[src/rtl/logic_pkg.sv]
// Shared JK command encodings and the helper that picks a {J,K} pair
// for one bit from its current and next value.
`default_nettype none

package logic_pkg;

  localparam logic [1:0] JK_HOLD   = 2'b00;
  localparam logic [1:0] JK_RESET  = 2'b01;
  localparam logic [1:0] JK_SET    = 2'b10;
  localparam logic [1:0] JK_TOGGLE = 2'b11;

  // Only hold or toggle is ever issued, so the cell never depends on J/K asymmetry.
  function automatic logic [1:0] jk_from_bits(input logic cur, input logic nxt);
    return (cur != nxt) ? JK_TOGGLE : JK_HOLD;
  endfunction

endpackage

`default_nettype wire

[src/rtl/jk_cell.sv]
// One-bit JK storage cell with asynchronous active-low clear.
`default_nettype none

module jk_cell
  import logic_pkg::*;
(
  input  logic clk,
  input  logic rst_n,
  input  logic j,
  input  logic k,
  output logic q,
  output logic qn
);

  always_ff @(posedge clk or negedge rst_n) begin
    if (!rst_n) begin
      q <= 1'b0;
    end else begin
      case ({j, k})
        JK_HOLD:  q <= q;
        JK_RESET: q <= 1'b0;
        JK_SET:   q <= 1'b1;
        default:  q <= ~q;
      endcase
    end
  end

  assign qn = ~q;

endmodule

`default_nettype wire

[src/rtl/jk_sync_counter.sv]
// Modulo-MODULUS up/down counter built from WIDTH JK cells, with load clamp,
// combinational terminal count and a wrap pulse delayed by one edge.
`default_nettype none

module jk_sync_counter
  import logic_pkg::*;
#(
  parameter int WIDTH   = 4,
  parameter int MODULUS = 10
) (
  input  logic             clk,
  input  logic             rst_n,
  input  logic             en,
  input  logic             up,
  input  logic             load,
  input  logic [WIDTH-1:0] din,
  output logic [WIDTH-1:0] q,
  output logic [WIDTH-1:0] qn,
  output logic             tc,
  output logic             wrap
);

  localparam logic [WIDTH-1:0] MAX_VAL = WIDTH'(MODULUS - 1);

  logic [WIDTH-1:0] nxt;
  logic [WIDTH-1:0] j;
  logic [WIDTH-1:0] k;
  logic             wrap_evt;
  logic             wrap_pend;

  always_comb begin
    nxt      = q;
    wrap_evt = 1'b0;
    if (load) begin
      nxt = (din > MAX_VAL) ? MAX_VAL : din;
    end else if (en) begin
      if (q > MAX_VAL) begin
        // Recovery from an illegal state: always back to zero.
        nxt = '0;
      end else if (up) begin
        if (q == MAX_VAL) begin
          nxt      = '0;
          wrap_evt = 1'b1;
        end else begin
          nxt = q + WIDTH'(1);
        end
      end else begin
        if (q == '0) begin
          nxt      = MAX_VAL;
          wrap_evt = 1'b1;
        end else begin
          nxt = q - WIDTH'(1);
        end
      end
    end
  end

  always_comb begin
    j = '0;
    k = '0;
    for (int i = 0; i < WIDTH; i++) begin
      {j[i], k[i]} = jk_from_bits(q[i], nxt[i]);
    end
  end

  generate
    for (genvar i = 0; i < WIDTH; i++) begin : g_bit
      jk_cell u_cell (
        .clk   (clk),
        .rst_n (rst_n),
        .j     (j[i]),
        .k     (k[i]),
        .q     (q[i]),
        .qn    (qn[i])
      );
    end
  endgenerate

  assign tc = en & ~load & ((up & (q == MAX_VAL)) | (~up & (q == '0)));

  // Two stages so the pulse appears on the edge after the wrap and a reset
  // in between cancels it.
  always_ff @(posedge clk or negedge rst_n) begin
    if (!rst_n) begin
      wrap_pend <= 1'b0;
      wrap      <= 1'b0;
    end else begin
      wrap_pend <= wrap_evt;
      wrap      <= wrap_pend;
    end
  end

endmodule

`default_nettype wire

[config.mk]
export PLATFORM = ihp-sg13g2
export DESIGN_NAME = jk_sync_counter
export DESIGN_NICKNAME = d
export VERILOG_FILES = /design/src/rtl/logic_pkg.sv /design/src/rtl/jk_cell.sv /design/src/rtl/jk_sync_counter.sv
export SDC_FILE = /design/constraint.sdc
export NUM_CORES = 1
export LEC_CHECK = 0
export ABC_AREA = 1
export BUFFER_PORTS_ARGS = -buffer_cell sg13g2_buf_2
export CAP_MARGIN = 0
export CORE_AREA = 24 24 87 90
export DETAILED_ROUTE_END_ITERATION = 12
export DIE_AREA = 0 0 111 114
export SKIP_LAST_GASP = 1
export SLEW_MARGIN = 20
export SYNTH_ARGS = -nofsm -noshare
export SYNTH_HDL_FRONTEND = slang
export SYNTH_SLANG_ARGS = --single-unit
[constraint.sdc]
create_clock -name clk -period 0.8 [get_ports clk]
set_input_delay 0.08 -clock clk [delete_from_list [all_inputs] [get_ports clk]]
set_output_delay 0.08 -clock clk [all_outputs]
set_load 0.005 [all_outputs]
After elaboration in Yosys (flattened, before gate mapping)
Cells that the tools add are included.
{ "totals": {"output_inout_bits": 10, "input_bits": 9, "register_bits": 6} }
{ "op_classes": {"mux": 21, "n_reduce_logical": 5, "add_sub_neg": 2, "n_eq_ne": 13, "bitwise": 11, "n_lt_le_gt_ge": 2} }
{ "ops": {"columns": ["operator", "count"], "rows": [
  ["4-bit 2-to-1 mux", 7],
  ["1-bit one-hot mux with 3 select lines", 4],
  ["2-bit by 1-bit equality test with 1-bit output, second input constant", 4],
  ["2-bit equality test, second input constant", 4],
  ["4-bit greater-than comparator, second input constant", 2],
  ["2-bit zero test", 4],
  ["2-bit 2-to-1 mux", 4],
  ["1-bit 2-to-1 mux", 6],
  ["1-bit NOT", 6],
  ["4-bit by 1-bit adder with 4-bit output, second input constant", 1],
  ["1-bit AND", 4],
  ["4-bit equality test, second input constant", 1],
  ["4-bit zero test", 1],
  ["1-bit != test", 4],
  ["4-bit by 1-bit subtractor with 4-bit output, second input constant", 1],
  ["1-bit OR", 1]
]} }

Longest topological paths before layout
Gate-level depths: netlist of run 1.
{ "depth": {"ltp_word": 10, "ltp_mapped": 9, "mapped_depth_nobuf": 9} }

Hierarchy
A second synthesis of run 1 with hierarchy kept.
{ "unflattened": {"cells_unflattened": 90, "area_unflattened_um2": 1010.6} }
{ "by_module_without_submodules": {"columns": ["module", "n_inst", "area_per_inst_um2", "cells_per_inst"], "rows": [
  ["jk_sync_counter", 1, 640.5, 66],
  ["jk_cell", 4, 92.5, 6]
]} }

Worst setup path after synthesis of run 1
No wires, ideal clock.
{ "synth_path": {"path_type": "register -> register", "from": "reg g_bit[1].u_cell.q", "to": "reg g_bit[1].u_cell.q", "path_slack_ns": -0.029, "t_arrival_ns": 0.710, "path_stages_with_launch": 9, "synth_period_minus_slack_ns": 0.829, "cell_sequence": "dfrbpq_1 > nor2_2 > nand3_1 > nand2_2 > inv_2 > o21ai_1 > nand2_1 > nand2_1 > nand2_1"} }
{ "synth_between": {"elab_chain_cells": 10, "word_cells_on_any_way": 18, "cone_classes": "add/sub: 2; order compare: 1; eq/ne: 4; mux: 8; bitwise: 1; reduce/logical: 2"} }
{ "synth_rtl": {"columns": ["item", "line", "source"], "rows": [
  ["start: declaration", "jk_cell.sv:11", "output logic q,"],
  ["start signal: assignment", "jk_cell.sv:20", "JK_HOLD: q <= q;"],
  ["start signal: assignment", "jk_cell.sv:23", "default: q <= ~q;"],
  ["4-bit by 1-bit subtractor with 4-bit output (tied with other cells)", "jk_sync_counter.sv:52", "nxt = q - WIDTH'(1);"],
  ["4-bit 2-to-1 mux, on equally long branches", "jk_sync_counter.sv:48, jk_sync_counter.sv:41", null],
  ["4-bit 2-to-1 mux", "jk_sync_counter.sv:40", "end else if (up) begin"],
  ["4-bit 2-to-1 mux", "jk_sync_counter.sv:37", "if (q > MAX_VAL) begin"],
  ["4-bit 2-to-1 mux", "jk_sync_counter.sv:36", "end else if (en) begin"],
  ["4-bit 2-to-1 mux", "jk_sync_counter.sv:34", "if (load) begin"],
  ["1-bit != test", "logic_pkg.sv:14", "return (cur != nxt) ? JK_TOGGLE : JK_HOLD;"],
  ["2-bit 2-to-1 mux", "logic_pkg.sv:14", null],
  ["2-bit equality test (tied with other cells)", "jk_cell.sv:19", "case ({j, k})"],
  ["1-bit one-hot mux with 3 select lines", "jk_cell.sv:19", null]
]} }
Parallel ways exist; a longest one is shown, timed or not.
A chain may end at the register's enable or synchronous reset.

Worst setup path after layout of run 1
{ "layout_path": {"from": "reg g_bit[0].u_cell.q", "to": "reg g_bit[1].u_cell.q"} }
{ "layout_between": {"elab_chain_cells": 10, "word_cells_on_any_way": 17, "cone_classes": "add/sub: 2; order compare: 1; eq/ne: 4; mux: 8; reduce/logical: 2"} }
{ "layout_rtl": {"columns": ["item", "line"], "rows": [
  ["start: declaration", "jk_cell.sv:11"],
  ["start signal: assignment", "jk_cell.sv:20"],
  ["start signal: assignment", "jk_cell.sv:23"],
  ["4-bit by 1-bit subtractor with 4-bit output (tied with other cells)", "jk_sync_counter.sv:52"],
  ["4-bit 2-to-1 mux, on equally long branches", "jk_sync_counter.sv:48, jk_sync_counter.sv:41"],
  ["4-bit 2-to-1 mux", "jk_sync_counter.sv:40"],
  ["4-bit 2-to-1 mux (*)", "jk_sync_counter.sv:37"],
  ["4-bit 2-to-1 mux (*)", "jk_sync_counter.sv:36"],
  ["4-bit 2-to-1 mux (*)", "jk_sync_counter.sv:34"],
  ["1-bit != test (*)", "logic_pkg.sv:14"],
  ["2-bit 2-to-1 mux (*)", "logic_pkg.sv:14"],
  ["2-bit equality test (tied with other cells)", "jk_cell.sv:19"],
  ["1-bit one-hot mux with 3 select lines", "jk_cell.sv:19"]
]} }
Every way passes the cells marked *; elsewhere a longest branch is shown, timed or not.

==> impl_metrics.json, run 1 <==
{
  "final.setup_skew_ns": 0.00161,
  "clockRootBuffer": "buf_2",
  "ios": 19,
  "ant_nets": 0,
  "outcome": "finished, violations left",
  "first_global_vias": 501,
  "path_class": "reg -> reg",
  "comb_power_share_pct": 28.4,
  "ys_seq_elements": 6,
  "synth_cell_type_count": 17,
  "finalMaxSlewViolations": 0,
  "grt_util_all_layers_pct": 2.37,
  "die_width_um": 111,
  "period_needed_ns": 0.921,
  "synthCells": 70,
  "fp.dieH_um": 114,
  "dr_total_vias": 520,
  "place.gp.congestion": 0.536,
  "wl_per_cell_um": 20.9,
  "cts.sinks": 6,
  "switching_share_pct": 25.7,
  "yosys-top-cells-area": "dfrbpq_1 37%, nand2_1 19%, buf_1 7.2%, inv_1 6.1%, nand3_1 4.5%",
  "nets": 112,
  "syn_area_um2": 802,
  "cpPeakStageDelay_ns": 0.21,
  "end_kind": "register",
  "grt_pass1_wl_um": 3180,
  "power_frac_seq_pct": 53.1,
  "p_leak_nw": 173,
  "portBuffers": 18,
  "power_density_nw_per_um2": 809,
  "cts_max_level": 1,
  "cp_cell_sequence": "nor2_2, nand3_1, nand2_2, buf_1, inv_2, o21ai_1, nand2_1, nand2_1, nand2_1",
  "flow.area_growth_from_synthesis_pct": 35.3,
  "rsz0062_at_grt": "yes",
  "grt_max_degree": 7,
  "worst_slew_pin_slew_ns": 0.138,
  "synth-seq-area-share_pct": 36.7,
  "drc": 0,
  "drive_gt1_share_pct": 30.4,
  "antenna_found_initial": 0,
  "n_tap_cell": 0,
  "drtIter0Drc": 65,
  "dp_slack_ns": -0.0640,
  "grt-ovfl-total": 0,
  "avgSynthCellArea_um2": 11.5,
  "fin_util_pct": 28.5,
  "start_util_pct": 21.1,
  "core_um2": 3800,
  "startpoint_type": "register",
  "min_path_type": "in -> reg",
  "synthFlopType": "dfrbpq_1",
  "violations": "negative setup slack",
  "critPathMostFrequentCell": "nand2_1",
  "max_slew_margin_pct": 94.5,
  "rows": 16,
  "synth_top_cell_area_share_pct": 36.7,
  "path_clk_slew_ns": 0.04,
  "drt-pass1-iter-count": 4,
  "period_share_pct": 115,
  "insertion_delay_ns": 0.15,
  "netSwitchingPower_uw": 225,
  "yosysMostFrequentCell": "nand2_1",
  "synthTopCellsByCount": "21 x nand2_1, 9 x inv_1, 8 x buf_1",
  "fillers": 272,
  "cts_tree": "done",
  "finalSetupViolations": 5,
  "drv_fanout": 0,
  "slowest_stage": "dfrbpq_2",
  "cp.arrival_ns": 0.95,
  "clockBufferDepth": 2,
  "p_clk_share_pct": 18.5,
  "fmax_ghz": 1.09,
  "worstPathMaxFanout": 5,
  "critPathRequiredTime_ns": 0.83,
  "vdd_drop_max_v": 0.00125,
  "yosys_warnings": 1,
  "diodes": 0,
  "finalWorstSetupSlack_ns": -0.121,
  "cap_violations": 0,
  "die-area_um2": 12700,
  "syn-num-nets": 79,
  "yosys.area.top_type": "dfrbpq_1",
  "p_int_uw": 653,
  "cts_inserted_buffers": 3,
  "finalHoldViolCount": 0,
  "wirelength_um": 2140,
  "vias_per_cell": 5.10,
  "cts_hold_buffers": 0
}
stage by stage:
| stage | total power, mW | instances | TNS, ns | cell area (um2) | hold WS, ns |
|---|---|---|---|---|---|
| after global routing | 0.939 | 102 | -0.864 | 1090 | 0.111 |
| final | 0.878 | 102 | -0.414 | 1090 | 0.112 |
| after detailed placement | 0.694 | 90 | -0.204 | 983 | 0.186 |
| after floorplan | 0.594 | 70 | -0.00790 | 806 | 0.177 |
| after global placement | 0.691 | 90 | -0.182 | 983 | 0.189 |
| after CTS | 0.868 | 99 | -0.365 | 1060 | 0.108 |
cells by family after synthesis:
logic type,synth area share (%)
compound gates,9.73
xor+xnor,3.62
buf+inv,15.2
flops,36.7
simple gates,34.8
power by group through the flow:
stage | Clock (mW) | Sequential, mW | Combinational, mW
4_1_cts | 0.162 | 0.466 | 0.240
6_report | 0.162 | 0.466 | 0.250
2_1_floorplan | 0 | 0.468 | 0.126
5_1_grt | 0.186 | 0.471 | 0.283
3_3_place_gp | 0 | 0.468 | 0.223
3_5_place_dp | 0 | 0.469 | 0.225
path summary, 6_finish.rpt:
check,start,to,cells after the start,slack [ns]
worst max-delay path,g_bit[0].u_cell.q,g_bit[1].u_cell.q,9,-0.12
worst min-delay path,din[2],g_bit[2].u_cell.q,3,0.11
worst max register to register,g_bit[0].u_cell.q,g_bit[1].u_cell.q,9,-0.12
worst min register to register,wrap_pend,wrap,0,0.20
max in group asynchronous,rst_n,g_bit[1].u_cell.q,1,0.62
min in group asynchronous,rst_n,g_bit[2].u_cell.q,1,0.16
cells in the final DEF, fill, tap and decap left out:
cell      count
a21oi_1       3
a221oi_1      1
and3_1        1
buf_1        18
buf_2        22
dfrbpq_1      2
dfrbpq_2      4
inv_1         9
inv_2         2
nand2_1      20
nand2_2       2
nand2b_1      1
nand3_1       4
nor2_1        4
nor2_2        1
nor2b_1       1
nor3_1        1
o21ai_1       4
xnor2_1       2
registers in the layout, summed over array words and instances (netlist names):
| name | cells |
|---|---|
| g_bit.u_cell.q | 4 |
| wrap | 1 |
| wrap_pend | 1 |
metal layers:
metal,part of all wire (%),GRT usage [%],wire [um],vias up
Metal1,-,-,-,277
Metal2,53,6.05,1140,227
Metal3,44,3.72,937,16
Metal4,2.8,0,60,0
Metal5,0,0,0,-
critical path, delay by kind of cell, from the launching register on:
family	cells	cell delay [ns]
and+or+nand+nor	6	0.42
DFF	1	0.21
buffers and inverters	2	0.11
AOI/OAI and AO/OA	1	0.08
cell type report:
cell class              instances  area (um2)  area share (%)
multi-input cells              45         390            36.0
flip-flops and latches          6         301            27.8
repair buffers                 36         296            27.3
inverters                      11        63.5            5.85
clock buffers                   4        34.5            3.18
timing repair:
action	4_1_cts	5_1_grt
setup buffers	5	3
gates resized for setup	2	1
pin swaps	6	5
gates cloned	0	0
setup endpoints to repair	5	5
Power figures use the tool's default switching activity.
==> run 2: changes to the inputs <==
- RECOVER_POWER: default -> 100
==> impl_metrics.json, run 2 (synthesis gave the netlist of run 1 again) <==
{
  "outcome": "finished, violations left",
  "violations": "negative setup slack",
  "fmax_ghz": 1.09,
  "grt_max_degree": 7,
  "clockRootBuffer": "buf_2",
  "largest_reg_flops": 4,
  "grt-ovfl-total": 0,
  "min_path_type": "in -> reg",
  "fp.dieH_um": 114,
  "cp.arrival_ns": 0.95,
  "first_global_vias": 501,
  "reg_top3": "g_bit.u_cell.q x4, wrap x1, wrap_pend x1",
  "power.total_uw": 874,
  "path_class": "reg -> reg",
  "path_clk_slew_ns": 0.04,
  "place.gp.congestion": 0.536,
  "die-area_um2": 12700,
  "finalWorstSetupSlack_ns": -0.121,
  "final_cell_mix": "22 x buf_1, 20 x nand2_1, 18 x buf_2",
  "antenna_found_initial": 0,
  "area.sequential_um2": 301,
  "period_share_pct": 115,
  "cts_max_level": 1,
  "portBuffers": 18,
  "startpoint_type": "register",
  "critPathRequiredTime_ns": 0.83,
  "finalMaxSlewViolations": 0,
  "period_needed_ns": 0.921,
  "vias_per_cell": 5.09,
  "hold_slack_ns": 0.112,
  "drt-pass1-iter-count": 4,
  "insertion_delay_ns": 0.15,
  "core_um2": 3800,
  "nets": 112,
  "dr_total_vias": 519,
  "start_util_pct": 21.1,
  "clockBufferDepth": 2,
  "largest-register": "g_bit.u_cell.q",
  "cts_inserted_buffers": 3,
  "cap_violations": 0,
  "finalSetupViolations": 5,
  "worst_slew_pin_slew_ns": 0.165,
  "n_tap_cell": 0,
  "drv_fanout": 0,
  "grt_util_all_layers_pct": 2.37,
  "instances_no_fill": 102,
  "end_kind": "register",
  "worstPathMaxFanout": 5,
  "multi_input_area_um2": 390,
  "rsz0062_at_grt": "yes",
  "ios": 19,
  "fillers": 274,
  "dpl.cell_count": 90,
  "ant_nets": 0,
  "vdd_drop_max_v": 0.00493,
  "grt_pass1_wl_um": 3180,
  "drc": 0,
  "die_width_um": 111,
  "drtIter0Drc": 55,
  "cts.sinks": 6,
  "wl_per_cell_um": 20.9,
  "max_slew_margin_pct": 93.4,
  "rows": 16,
  "finalHoldViolCount": 0,
  "drive_gt1_share_pct": 26.5,
  "p_leak_nw": 173,
  "cts_tree": "done",
  "final_common_cell": "buf_1",
  "dp_slack_ns": -0.0640,
  "flow.area_growth_from_synthesis_pct": 34.4,
  "wirelength_um": 2130,
  "power_density_nw_per_um2": 811,
  "diodes": 0,
  "final.setup_skew_ns": 0.00163
}
-- run 2: final cells by class --
class / count / area share [%]
Clock buffer: 4 / 3.20
Inverter: 11 / 5.89
Multi-Input combinational cell: 45 / 36.2
Sequential cell: 6 / 27.9
Timing Repair Buffer: 36 / 26.8
-- run 2: worst paths after layout --
path                                endpoint               from  cells past startpoint  slack, ns
max                        g_bit[1].u_cell.q  g_bit[0].u_cell.q                      9      -0.12
min                        g_bit[2].u_cell.q             din[2]                      3       0.11
max reg2reg                g_bit[1].u_cell.q  g_bit[0].u_cell.q                      9      -0.12
min reg2reg                             wrap          wrap_pend                      0       0.20
max in group asynchronous  g_bit[1].u_cell.q              rst_n                      1       0.55
min in group asynchronous  g_bit[2].u_cell.q              rst_n                      1       0.22
-- run 2: what timing repair did --
item,4_1_cts,5_1_grt
setup buffers,5,3
hold buffers,0,0
pin swaps,6,5
gates resized for setup,2,1
endpoints found under the setup margin,5,5
endpoints found under the hold margin,0,0
-- run 2: report_power, final --
group / total [mW] / internal [mW] / switching, mW
Clock: 0.162 / 0.0877 / 0.0741
Combinational: 0.245 / 0.116 / 0.129
Sequential: 0.466 / 0.445 / 0.0214
-- run 2: per-stage QoR --
step                      cell area, um2  utilization [%]  setup TNS (ns)
after floorplan                      806                -        -0.00790
after global placement               983             25.9          -0.182
after detailed placement             983             25.9          -0.204
after CTS                           1060             27.8          -0.365
after global routing                1080             28.3          -0.864
final                               1080             28.3          -0.411
-- run 2: metal layers --
| metal | wire (um) | vias to the layer above | track usage (%) |
|---|---|---|---|
| Metal1 | - | 277 | - |
| Metal5 | 0 | - | 0 |
| Metal3 | 939 | 14 | 3.72 |
| Metal4 | 55 | 0 | 0 |
| Metal2 | 1140 | 228 | 6.05 |
-- run 2: critical path, cell delays in order (launching register included) --
cell and delay [ns]:
dfrbpq_2 0.21, nor2_2 0.08, nand3_1 0.12, nand2_2 0.06, buf_1 0.08, inv_2 0.03
o21ai_1 0.08, nand2_1 0.06, nand2_1 0.04, nand2_1 0.06
==> run 3: changes to the inputs <==
- SYNTH_HIERARCHICAL: default -> 1
==> impl_metrics.json, run 3 <==
{
  "outcome": "finished, violations left",
  "violations": "negative setup slack",
  "start_util_pct": 26.6,
  "metal2_length_um": 1350,
  "ant_nets": 0,
  "period_share_pct": 148,
  "grt_pass1_wl_um": 3790,
  "final_common_cell": "buf_1",
  "drv_fanout": 0,
  "synth_compound_area_share_pct": 6.28,
  "syn_area_um2": 1010,
  "grt_max_degree": 9,
  "path_class": "reg -> reg",
  "cts_tree": "done",
  "final_cell_mix": "26 x buf_1, 19 x nand2_2, 18 x nand2_1, 18 x buf_2, 9 x nand3_1",
  "fillers": 290,
  "vias_per_cell": 4.78,
  "nets": 144,
  "finalSetupTns_ns": -1.68,
  "finalMaxSlewViolations": 0,
  "yosys-top-cells-area": "dfrbpq_1 29%, nand2_1 21%, nand2_2 8.6%, nand3_1 8.1%, xnor2_1 5.7%",
  "synthTopCellsByCount": "29 x nand2_1, 9 x inv_1, 9 x nand3_1",
  "metal4_length_um": 31,
  "vdd_drop_max_v": 0.00513,
  "critPathRequiredTime_ns": 0.83,
  "syn-num-nets": 99,
  "drt-pass1-iter-count": 3,
  "die_width_um": 111,
  "cts.sinks": 6,
  "cap_violations": 0,
  "yosysMostFrequentCell": "nand2_1",
  "fp.dieH_um": 114,
  "drc": 0,
  "clockBufferDepth": 2,
  "synth-simple-area-share_pct": 46.9,
  "cp.arrival_ns": 1.21,
  "antenna_found_initial": 0,
  "wl_per_cell_um": 18.8,
  "path_clk_slew_ns": 0.04,
  "synthFlopType": "dfrbpq_1",
  "avgSynthCellArea_um2": 11.2,
  "yosys.area.top_type": "dfrbpq_1",
  "finalWorstSetupSlack_ns": -0.384,
  "dr_total_vias": 641,
  "yosys_warnings": 7,
  "wirelength_um": 2530,
  "ys_seq_elements": 6,
  "synth_cell_type_count": 16,
  "worst_slew_pin_slew_ns": 0.185,
  "critPathMostFrequentCell": "nand2_2",
  "drive_gt1_share_pct": 41.0,
  "hold_slack_ns": 0.198,
  "worstPathMaxFanout": 6,
  "drtIter0Drc": 34,
  "ios": 19,
  "wl_metal3_um": 1140,
  "largest_reg_flops": 4,
  "synthCells": 90,
  "power_density_nw_per_um2": 1480,
  "startpoint_type": "register",
  "grt-ovfl-total": 0,
  "finalHoldViolCount": 0,
  "cpPeakStageDelay_ns": 0.21,
  "synth_top_cell_area_share_pct": 29.1,
  "die-area_um2": 12700,
  "period_needed_ns": 1.18,
  "largest-register": "g_bit.u_cell/q",
  "dp_hpwl_um": 1960,
  "synth-seq-area-share_pct": 29.1,
  "dp_slack_ns": -0.301,
  "min_path_type": "reg -> reg",
  "cts_max_level": 1,
  "end_kind": "register",
  "grt_util_all_layers_pct": 2.74,
  "cts_inserted_buffers": 3,
  "core_um2": 3800,
  "final.setup_skew_ns": 0.00483,
  "clockRootBuffer": "buf_2",
  "synth_mux_area_share_pct": 0,
  "portBuffers": 18,
  "flow.area_growth_from_synthesis_pct": 40.4,
  "slowest_stage": "dfrbpq_2",
  "p_leak_nw": 149,
  "reg_top3": "g_bit.u_cell/q x4, wrap x1, wrap_pend x1",
  "synth-xor-area-share_pct": 5.75,
  "synth_comb_area_leader": "simple AND/OR/NAND/NOR gates",
  "fmax_ghz": 0.844,
  "first_global_vias": 667,
  "rsz0062_at_grt": "yes",
  "cp_cell_sequence": "nor2_2, nand3_1, buf_1, nand2_2, nand2b_2, nand3_1, nand2_1, nand2_2, nand2_2, nand2b_1, nand2_2, inv_2, nand2_2, nand2_1",
  "n_tap_cell": 0,
  "insertion_delay_ns": 0.15,
  "finalSetupViolations": 6,
  "max_slew_margin_pct": 92.6,
  "diodes": 0,
  "place.gp.congestion": 0.517,
  "rows": 16
}
## run 3: cell count changes after synthesis, moves of 2 or more
cell     delta
nand3_1     +5
nand2_2     +7
xnor2_1     +2
inv_2       +2
nand2_1     +8
buf_1       -8
inv_4       +4
## run 3: cell families after synthesis
family,after synthesis
AND/OR/NAND/NOR,56
AO/OA/AOI/OAI,7
XOR/XNOR,4
buffers and inverters,17
flip-flops,6
## run 3: area by class of cell
cell class	instances	area, um2	area share, %
clock buffers	4	34.5	2.43
inverters	17	127	8.95
flip-flops and latches	6	301	21.2
repair buffers	40	318	22.4
multi-input cells	67	639	45.0
## run 3: critical path, delay by kind of cell (launching register included)
family | cells | cell delay [ns]
buf+inv | 2 | 0.13
simple gates | 12 | 0.73
flops | 1 | 0.21
## run 3: final timing paths
kind | from | endpoint | slack (ns) | depth (start not counted)
max | g_bit[0].u_cell/q | g_bit[1].u_cell/q | -0.38 | 14
min | wrap_pend | wrap | 0.20 | 0
max reg2reg | g_bit[0].u_cell/q | g_bit[1].u_cell/q | -0.38 | 14
min reg2reg | wrap_pend | wrap | 0.20 | 0
max in group asynchronous | rst_n | g_bit[1].u_cell/q | 0.53 | 1
min in group asynchronous | rst_n | g_bit[3].u_cell/q | 0.25 | 1
## run 3: power breakdown
group / switching, mW / internal (mW)
registers: 0.0815 / 0.584
clock network: 0.0672 / 0.0875
logic: 0.703 / 0.582
## run 3: through the flow
stage	std cells	area [um2]	utilization [%]	power, mW
CTS	133	1410	37.0	2.07
finish	134	1420	37.3	2.11
global route	134	1420	37.3	2.31
floorplan	90	1030	-	1.40
global placement	124	1300	34.3	1.79
detailed placement	124	1300	34.3	1.83
## run 3: per-layer routing
metal / global-route usage [%] / vias up / share of wire [%]
Metal1: - / 370 / -
Metal2: 6.67 / 267 / 54
Metal4: 0 / 0 / 1.2
Metal5: 0 / - / 0
Metal3: 4.55 / 4 / 45
## run 3: timing repair
item / 4_1_cts / 5_1_grt
pin swaps: 7 / 6
gates resized for setup: 9 / 3
endpoints found under the setup margin: 6 / 6
setup buffers: 6 / 3
hold buffers: 0 / 0
